## config.mk

```make
export PLATFORM = ihp-sg13g2
export DESIGN_NAME = vga_timing_gen
export DESIGN_NICKNAME = d
export VERILOG_FILES = /design/src/rtl/vga_timing_pkg.sv /design/src/rtl/vga_pattern_gen.sv /design/src/rtl/vga_timing_gen.sv
export SDC_FILE = /design/constraint.sdc
export NUM_CORES = 1
export LEC_CHECK = 0
export BUFFER_PORTS_ARGS = -buffer_cell sg13g2_buf_2
export CAP_MARGIN = 40
export CORE_ASPECT_RATIO = 1.75
export CORE_UTILIZATION = 52
export CTS_BUF_LIST = sg13g2_buf_2 sg13g2_buf_4 sg13g2_buf_8
export CTS_CLUSTER_SIZE = 4
export DETAILED_ROUTE_END_ITERATION = 10
export HOLD_SLACK_MARGIN = 0.03
export PLACE_DENSITY = 0.79
export RECOVER_POWER = 25
export SETUP_SLACK_MARGIN = 0.02
export SLEW_MARGIN = 30
export SYNTH_ARGS = -nofsm -noshare
export SYNTH_HDL_FRONTEND = slang
export SYNTH_HIERARCHICAL = 1
export SYNTH_SLANG_ARGS = --single-unit
```

## constraint.sdc

```tcl
create_clock -name clock -period 1.4 [get_ports clock]
set_input_delay 0.28 -clock clock [delete_from_list [all_inputs] [get_ports clock]]
set_output_delay 0.28 -clock clock [all_outputs]
set_load 0.05 [all_outputs]
```

## src/rtl/vga_timing_pkg.sv

```systemverilog
// Shared VGA timing constants, pattern-select encoding and colour helpers.
// Used by vga_timing_gen and, when VGA_TEST_PATTERN_EN is defined, vga_pattern_gen.
package vga_timing_pkg;

  localparam int VGA640_H_ACTIVE = 640;
  localparam int VGA640_H_FRONT  = 16;
  localparam int VGA640_H_SYNC   = 96;
  localparam int VGA640_H_BACK   = 48;
  localparam int VGA640_V_ACTIVE = 480;
  localparam int VGA640_V_FRONT  = 10;
  localparam int VGA640_V_SYNC   = 2;
  localparam int VGA640_V_BACK   = 33;

  localparam int SVGA800_H_ACTIVE = 800;
  localparam int SVGA800_H_FRONT  = 40;
  localparam int SVGA800_H_SYNC   = 128;
  localparam int SVGA800_H_BACK   = 88;
  localparam int SVGA800_V_ACTIVE = 600;
  localparam int SVGA800_V_FRONT  = 1;
  localparam int SVGA800_V_SYNC   = 4;
  localparam int SVGA800_V_BACK   = 23;

  typedef enum logic [1:0] {
    PAT_BARS  = 2'd0,
    PAT_GRID  = 2'd1,
    PAT_WHITE = 2'd2,
    PAT_RAMP  = 2'd3
  } pat_sel_e;

  typedef struct packed {
    logic [3:0] r;
    logic [3:0] g;
    logic [3:0] b;
  } rgb_t;

  localparam rgb_t RGB_WHITE   = 12'hFFF;
  localparam rgb_t RGB_YELLOW  = 12'hFF0;
  localparam rgb_t RGB_CYAN    = 12'h0FF;
  localparam rgb_t RGB_GREEN   = 12'h0F0;
  localparam rgb_t RGB_MAGENTA = 12'hF0F;
  localparam rgb_t RGB_RED     = 12'hF00;
  localparam rgb_t RGB_BLUE    = 12'h00F;
  localparam rgb_t RGB_BLACK   = 12'h000;

  // Colour-bar order, left to right
  function automatic rgb_t bar_colour(input logic [2:0] idx);
    case (idx)
      3'd0:    return RGB_WHITE;
      3'd1:    return RGB_YELLOW;
      3'd2:    return RGB_CYAN;
      3'd3:    return RGB_GREEN;
      3'd4:    return RGB_MAGENTA;
      3'd5:    return RGB_RED;
      3'd6:    return RGB_BLUE;
      default: return RGB_BLACK;
    endcase
  endfunction

endpackage

```

## src/rtl/vga_pattern_gen.sv

```systemverilog
// Combinational test-pattern colour from active-area x/y and pattern select.
// Output is black outside the active area; the parent registers it.
module vga_pattern_gen
  import vga_timing_pkg::*;
#(
  parameter int H_ACTIVE = 640,
  parameter int V_ACTIVE = 480,
  parameter int COORD_W  = 10
) (
  input  logic [COORD_W-1:0] x,
  input  logic [COORD_W-1:0] y,
  input  logic [1:0]         sel,
  input  logic               de,
  output rgb_t               rgb
);

  localparam int BAR_W = (H_ACTIVE / 8 > 0) ? H_ACTIVE / 8 : 1;

  int  bar_idx;
  logic grid;

  always_comb begin
    rgb     = RGB_BLACK;
    bar_idx = int'(x) / BAR_W;
    if (bar_idx > 7) bar_idx = 7;
    grid = (int'(x) % 32 == 0) || (int'(y) % 32 == 0) ||
           (int'(x) == H_ACTIVE - 1) || (int'(y) == V_ACTIVE - 1);
    case (pat_sel_e'(sel))
      PAT_BARS:  rgb = bar_colour(3'(bar_idx));
      PAT_GRID:  rgb = grid ? RGB_WHITE : RGB_BLACK;
      PAT_WHITE: rgb = RGB_WHITE;
      PAT_RAMP:  rgb.r = x[COORD_W-1 -: 4];
      default:   rgb = RGB_BLACK;
    endcase
    if (!de) rgb = RGB_BLACK;
  end

endmodule

```

## src/rtl/vga_timing_gen.sv

```systemverilog
// Parametrised VGA raster timing generator: sync, DE, x/y, line/frame markers.
// Define VGA_TEST_PATTERN_EN to drive red/green/blue from vga_pattern_gen.
module vga_timing_gen
  import vga_timing_pkg::*;
#(
  parameter int H_ACTIVE  = VGA640_H_ACTIVE,
  parameter int H_FRONT   = VGA640_H_FRONT,
  parameter int H_SYNC    = VGA640_H_SYNC,
  parameter int H_BACK    = VGA640_H_BACK,
  parameter int V_ACTIVE  = VGA640_V_ACTIVE,
  parameter int V_FRONT   = VGA640_V_FRONT,
  parameter int V_SYNC    = VGA640_V_SYNC,
  parameter int V_BACK    = VGA640_V_BACK,
  parameter int HSYNC_POL = 1,
  parameter int VSYNC_POL = 1,
  parameter int COORD_W   = 10
) (
  input  logic               clock,
  input  logic               reset,
  input  logic               pixelEnable,
  input  logic [1:0]         patternSel,
  output logic               hsync,
  output logic               vsync,
  output logic               canDisplayImage,
  output logic [COORD_W-1:0] x,
  output logic [COORD_W-1:0] y,
  output logic               lineStart,
  output logic               frameStart,
  output logic [15:0]        frameCount,
  output logic [3:0]         red,
  output logic [3:0]         green,
  output logic [3:0]         blue
);

  localparam int H_TOTAL = H_ACTIVE + H_FRONT + H_SYNC + H_BACK;
  localparam int V_TOTAL = V_ACTIVE + V_FRONT + V_SYNC + V_BACK;
  localparam int HW      = $clog2(H_TOTAL);
  localparam int VW      = $clog2(V_TOTAL);
  localparam int H_START = H_SYNC + H_BACK;
  localparam int V_START = V_SYNC + V_BACK;
  localparam logic HS_ON = (HSYNC_POL != 0);
  localparam logic VS_ON = (VSYNC_POL != 0);
  localparam logic [HW-1:0] H_LAST = HW'(H_TOTAL - 1);
  localparam logic [VW-1:0] V_LAST = VW'(V_TOTAL - 1);

  logic [HW-1:0]      h_cnt;
  logic [VW-1:0]      v_cnt;
  logic               h_act, v_act, de_nxt, hs_nxt, vs_nxt, ls_nxt, fs_nxt;
  logic [COORD_W-1:0] x_nxt, y_nxt;
  logic               first_q;
  rgb_t               rgb_nxt, rgb_q;

  always_comb begin
    h_act  = (int'(h_cnt) >= H_START) && (int'(h_cnt) < H_START + H_ACTIVE);
    v_act  = (int'(v_cnt) >= V_START) && (int'(v_cnt) < V_START + V_ACTIVE);
    de_nxt = h_act && v_act;
    x_nxt  = de_nxt ? COORD_W'(int'(h_cnt) - H_START) : '0;
    y_nxt  = de_nxt ? COORD_W'(int'(v_cnt) - V_START) : '0;
    hs_nxt = (int'(h_cnt) < H_SYNC) ? HS_ON : ~HS_ON;
    vs_nxt = (int'(v_cnt) < V_SYNC) ? VS_ON : ~VS_ON;
    ls_nxt = (h_cnt == '0);
    fs_nxt = ls_nxt && (v_cnt == '0);
  end

`ifdef VGA_TEST_PATTERN_EN
  logic [1:0] sel_q, sel_cur;

  // The frame's select is captured at its first pixel, so count (0,0) sees it live
  assign sel_cur = fs_nxt ? patternSel : sel_q;

  always_ff @(posedge clock) begin
    if (reset)                      sel_q <= '0;
    else if (pixelEnable && fs_nxt) sel_q <= patternSel;
  end

  vga_pattern_gen #(
    .H_ACTIVE (H_ACTIVE),
    .V_ACTIVE (V_ACTIVE),
    .COORD_W  (COORD_W)
  ) u_pat (
    .x   (x_nxt),
    .y   (y_nxt),
    .sel (sel_cur),
    .de  (de_nxt),
    .rgb (rgb_nxt)
  );
`else
  wire unused_pattern_sel = &{1'b0, patternSel};
  assign rgb_nxt = RGB_BLACK;
`endif

  always_ff @(posedge clock) begin
    if (reset) begin
      h_cnt           <= '0;
      v_cnt           <= '0;
      hsync           <= ~HS_ON;
      vsync           <= ~VS_ON;
      canDisplayImage <= 1'b0;
      x               <= '0;
      y               <= '0;
      lineStart       <= 1'b0;
      frameStart      <= 1'b0;
      frameCount      <= '0;
      first_q         <= 1'b1;
      rgb_q           <= RGB_BLACK;
    end else if (pixelEnable) begin
      if (h_cnt == H_LAST) begin
        h_cnt <= '0;
        v_cnt <= (v_cnt == V_LAST) ? '0 : v_cnt + 1'b1;
      end else begin
        h_cnt <= h_cnt + 1'b1;
      end
      hsync           <= hs_nxt;
      vsync           <= vs_nxt;
      canDisplayImage <= de_nxt;
      x               <= x_nxt;
      y               <= y_nxt;
      lineStart       <= ls_nxt;
      frameStart      <= fs_nxt;
      rgb_q           <= rgb_nxt;
      // The frame that starts right after reset is not a completed frame
      if (fs_nxt) begin
        if (first_q) first_q    <= 1'b0;
        else         frameCount <= frameCount + 1'b1;
      end
    end else begin
      lineStart  <= 1'b0;
      frameStart <= 1'b0;
    end
  end

  assign red   = rgb_q.r;
  assign green = rgb_q.g;
  assign blue  = rgb_q.b;

endmodule

```

======== Yosys cells after proc, flatten, opt, wreduce, memory -nomap -nowiden ========
Index checks and enable logic that the tools add are counted.
operators by class
  add/subtract/negate cells ............... 5
  magnitude comparators ................... 6
  equal/unequal tests ..................... 2
  muxes and demuxes ....................... 6
  bitwise logic cells ..................... 2
  reduce and logical (&&, ||, !) cells .... 10
operators with widths
  cell                                                                 number
  2-to-1 mux 10 bit                                                    4
  adder 10 x 1 -> 10 bit (second input constant)                       2
  == test 10 bit (second input constant)                               2
  zero test 10 bit                                                     2
  less-than comparator 10 bit (second input constant)                  2
  adder 16 x 1 -> 16 bit (second input constant)                       1
  greater-or-equal comparator 10 x 6 -> 1 bit (second input constant)  1
  greater-or-equal comparator 10 x 8 -> 1 bit (second input constant)  1
  less-than comparator 10 x 2 -> 1 bit (second input constant)         1
  less-than comparator 10 x 7 -> 1 bit (second input constant)         1
  subtractor 10 x 6 -> 10 bit (second input constant)                  1
  subtractor 10 x 8 -> 10 bit (second input constant)                  1
  logical AND 1 bit                                                    4
  AND reduction 2 bit                                                  2
  AND reduction 3 bit                                                  1
  2-to-1 mux 1 bit                                                     2
  inverter 1 bit                                                       2
  OR reduction 2 bit                                                   1
word-level totals
  register bits after elaboration ......... 62
  input port bits ......................... 5
  output and inout bits ................... 53
  word-level logic and storage cells ...... 42

======== Longest topological paths before layout ========
  depth in word-level cells ............... 4
  depth in mapped cells ................... 9
  depth with buffers taken out ............ 5

======== Least setup slack after synthesis ========
OpenSTA, ideal clock, no wires.
  kind .................................... reg-to-reg
  from .................................... register frameCount[0]
  to ...................................... register frameCount[15]
  library setup time ...................... 0.122 ns
  data arrival time ....................... 1.263 ns
  required time ........................... 1.278 ns
  slack ................................... 0.015 ns
  cell stages (with the launch flop) ...... 6
  path buffers ............................ 0
  clock period less this slack ............ 1.385 ns
  path through ............................ dfrbpq_1 > nor2b_1 > nand4_1 > nor4_2 > and3_1 > mux2_1
on the way
  cells in the longest elaborated chain, start to end .. 1
RTL lines
  item                    RTL line               source
  start, declared         vga_timing_gen.sv:29   output logic [15:0] frameCount,
  start signal, assigned  vga_timing_gen.sv:124  else frameCount <= frameCount + 1'b1;
  adder 16 x 1 -> 16 bit  vga_timing_gen.sv:124
Every way passes these cells.
A chain may end at the register's enable or synchronous reset.

======== Final worst setup path ========
  from .................................... register v_cnt[8]
  to ...................................... register frameCount[12]
on the way
  cells in the longest elaborated chain, start to end .. 3
RTL lines
  item                                  RTL line               source
  start, declared                       vga_timing_gen.sv:47   logic [VW-1:0] v_cnt;
  start signal, assigned                vga_timing_gen.sv:109  v_cnt <= (v_cnt == V_LAST) ? '0 : v_cnt + 1'b1;
  zero test 10 bit                      vga_timing_gen.sv:62   fs_nxt = ls_nxt && (v_cnt == '0);
  logical AND 1 bit                     vga_timing_gen.sv:62
  AND reduction 3 bit (no source line)  --
Every way passes these cells.

==> impl_metrics.toml <==
[sta]
min_period_over_period_pct = 93.2
fanout_violations = 1
slew-limit-headroom_pct = 90.7
setup_tns_ns = 0
worst_pin_slew_ns = 0.234
fmaxAchievable_mhz = 767
hold_slack_ns = 0.130
rsz0062_at_grt = "no"
hold_viol = 0
period_minus_slack_ns = 1.30
drv_slew = 0
finClkSkew_ns = 0.00763
setup_violations = 0

[clocking]
cts.sinks = 61
clkLatencyLatePin_ns = 0.34
cts_made_buffers = 17
clockBufferDepth = 2
cts_tree = "built"
cts-root-buf = "buf_4"
clkTransAtPathRegs_ns = 0.03
h-tree-depth = 4

[floorplan]
taps = 0
rows = 36
start_util_pct = 53.7
dieWidth_um = 115
io_pins = 58
die_area_um2 = 20000
core_um2 = 10800
die_h_um = 175

[setup_path]
cp.arrival_ns = 1.51
r2r_cells = 7
critical_path_class = "reg2reg"
end_kind = "flip-flop"
cp_max_fo = 8
required_ns = 1.61
rrSetupSlack_ns = 0.1
crit_path_start_kind = "flip-flop"

[final_layout]
n_antenna_cell = 0
fill_cells = 550
finish.utilization_pct = 68.1
fin_nets = 508
drive_gt1_share_pct = 14.7
fin_area_um2 = 7340
area_growth_pct = 26.8

[synthesis]
synth_cell_types = 33
synth_commonest_cells = "dfrbpq_1, nand2_1, nor2_1, o21ai_1, xnor2_1"
synth.cell_area_um2 = 5790
avgSynthCellArea_um2 = 16.5
synth_ff_type = "dfrbpq_1"
synth.most_common_cell = "dfrbpq_1"
yosysSeqAreaShare_pct = 51.6
synth-seq-cells = 61
yosys-top-cells-area = "dfrbpq_1, xnor2_1, nand2_1"
syn_inst = 350
synth_top_area_share_pct = 51.6
yosys_warnings = 3
synth.largest_area_cell = "dfrbpq_1"

[outcome]
status = "complete, but fails checks"
violations = "max-fanout violations"

[detailed_routing]
viasPerCell = 5.19
wl_per_cell_um = 18.8
ant_nets = 0
wl_metal3_um = 3780
metal2Wirelength_um = 5650
vias = 2677
drc = 0
drtIter0Drc = 132
dr.pass1.iters = 4
top_layer_used = "Metal4"
metal4WireLength_um = 291
routed_wl_um = 9720

[power]
ir_drop_uv = 4970
p_leak_nw = 250
p_per_area_nw_per_um2 = 559

[hold_path]
hold_class = "in2reg"
holdPathStages = 2

[run]
max_cap_viol_count = 0

[placed_design]
dpl.hpwl_um = 7540
place_congestion = 0.487
place_area_um2 = 6760
numPortBuffers = 42

[grt]
grt_pass1_wl_um = 15900
antenna_found_initial = 0
grt_max_degree = 17
track_usage_pct = 7.16
grt_pass1_vias = 2670
grt_overflow_total = 0
==> metal layers <==
| layer | track usage, % | vias up |
|---|---|---|
| Metal2 | 19.4 | 1160 |
| Metal5 | 0 | - |
| Metal3 | 10.1 | 51 |
| Metal4 | 0 | 0 |
| Metal1 | - | 1466 |
==> final timing paths <==
path / start / end
setup / recovery: v_cnt[8]$_SDFFE_PP0P_ / frameCount[12]$_SDFFE_PP0P_
hold / removal: reset / h_cnt[7]$_SDFFE_PP0P_
setup reg to reg: v_cnt[8]$_SDFFE_PP0P_ / frameCount[12]$_SDFFE_PP0P_
hold reg to reg: y[7]$_SDFFE_PP0P_ / y[7]$_SDFFE_PP0P_
==> through the flow <==
step	total power (W)	std cells	worst slack (ns)
floorplan	0.00253	422	0.0491
global placement	0.00256	479	0.00383
detailed placement	0.00256	479	-0.0459
CTS	0.00412	511	0.0265
global route	0.00423	516	0.0234
finish	0.00410	516	0.0958
==> sequential cells by signal, summed over array words and instances (netlist names), 9 cells and up <==
name and flops:
x 10, y 9, frameCount 16, h_cnt 10, v_cnt 10
==> cell type report <==
cell class                      count  area [um^2]  area share (%)
Clock buffer                       29          501            6.83
Clock inverter                      3         16.3           0.223
Inverter                           12         65.3           0.890
Multi-Input combinational cell    243         2440            33.3
Sequential cell                    61         2990            40.8
Tie cell                           74          537            7.32
Timing Repair Buffer               94          780            10.6
==> critical path: stages (launching register included) <==
cell and delay [ns]:
dfrbpq_1 0.19, nor4_2 0.21, nand4_1 0.15, buf_2 0.14
or3_2 0.18, buf_8 0.09, or3_1 0.15, a21oi_1 0.07
==> cells in the final DEF, fill, tap and decap left out, types with 7 or more instances in the layout <==
cell / n
tiehi: 61
dfrbpq_1: 59
buf_1: 59
buf_2: 44
nor2_1: 39
nand2_1: 39
o21ai_1: 29
xnor2_1: 24
buf_8: 18
nand3_1: 17
inv_1: 15
a21oi_1: 15
tielo: 13
nand4_1: 9
xor2_1: 9
nor3_1: 8
and2_1: 7
nor4_1: 7
==> kinds of logic (layout without fill, tap and decap cells) <==
logic type,Yosys count,in the layout,share of synthesized area (%)
XOR/XNOR,33,33,8.28
other,2,74,0.251
multiplexers,2,2,0.627
flip-flops,61,61,51.6
AO/OA/AOI/OAI,51,51,8.34
buffers and inverters,44,138,6.52
AND/OR/NAND/NOR,157,157,24.3
==> repair_timing <==
item                                    in CTS  in global routing
pin swaps                                    1                  9
endpoints found under the setup margin       4                 36
setup buffers                                0                  5
gates resized for setup                      2                  8
hold buffers                                 0                  0
==> power breakdown <==
| group | internal [W] | switching (W) | total [W] |
|---|---|---|---|
| clock network | 0.00103 | 0.000527 | 0.00156 |
| logic | 0.0000367 | 0.000119 | 0.000156 |
| registers | 0.00238 | 0.00000831 | 0.00239 |
| total | 0.00345 | 0.000654 | 0.00410 |
Note: power is estimated with default switching activity, not from simulation.
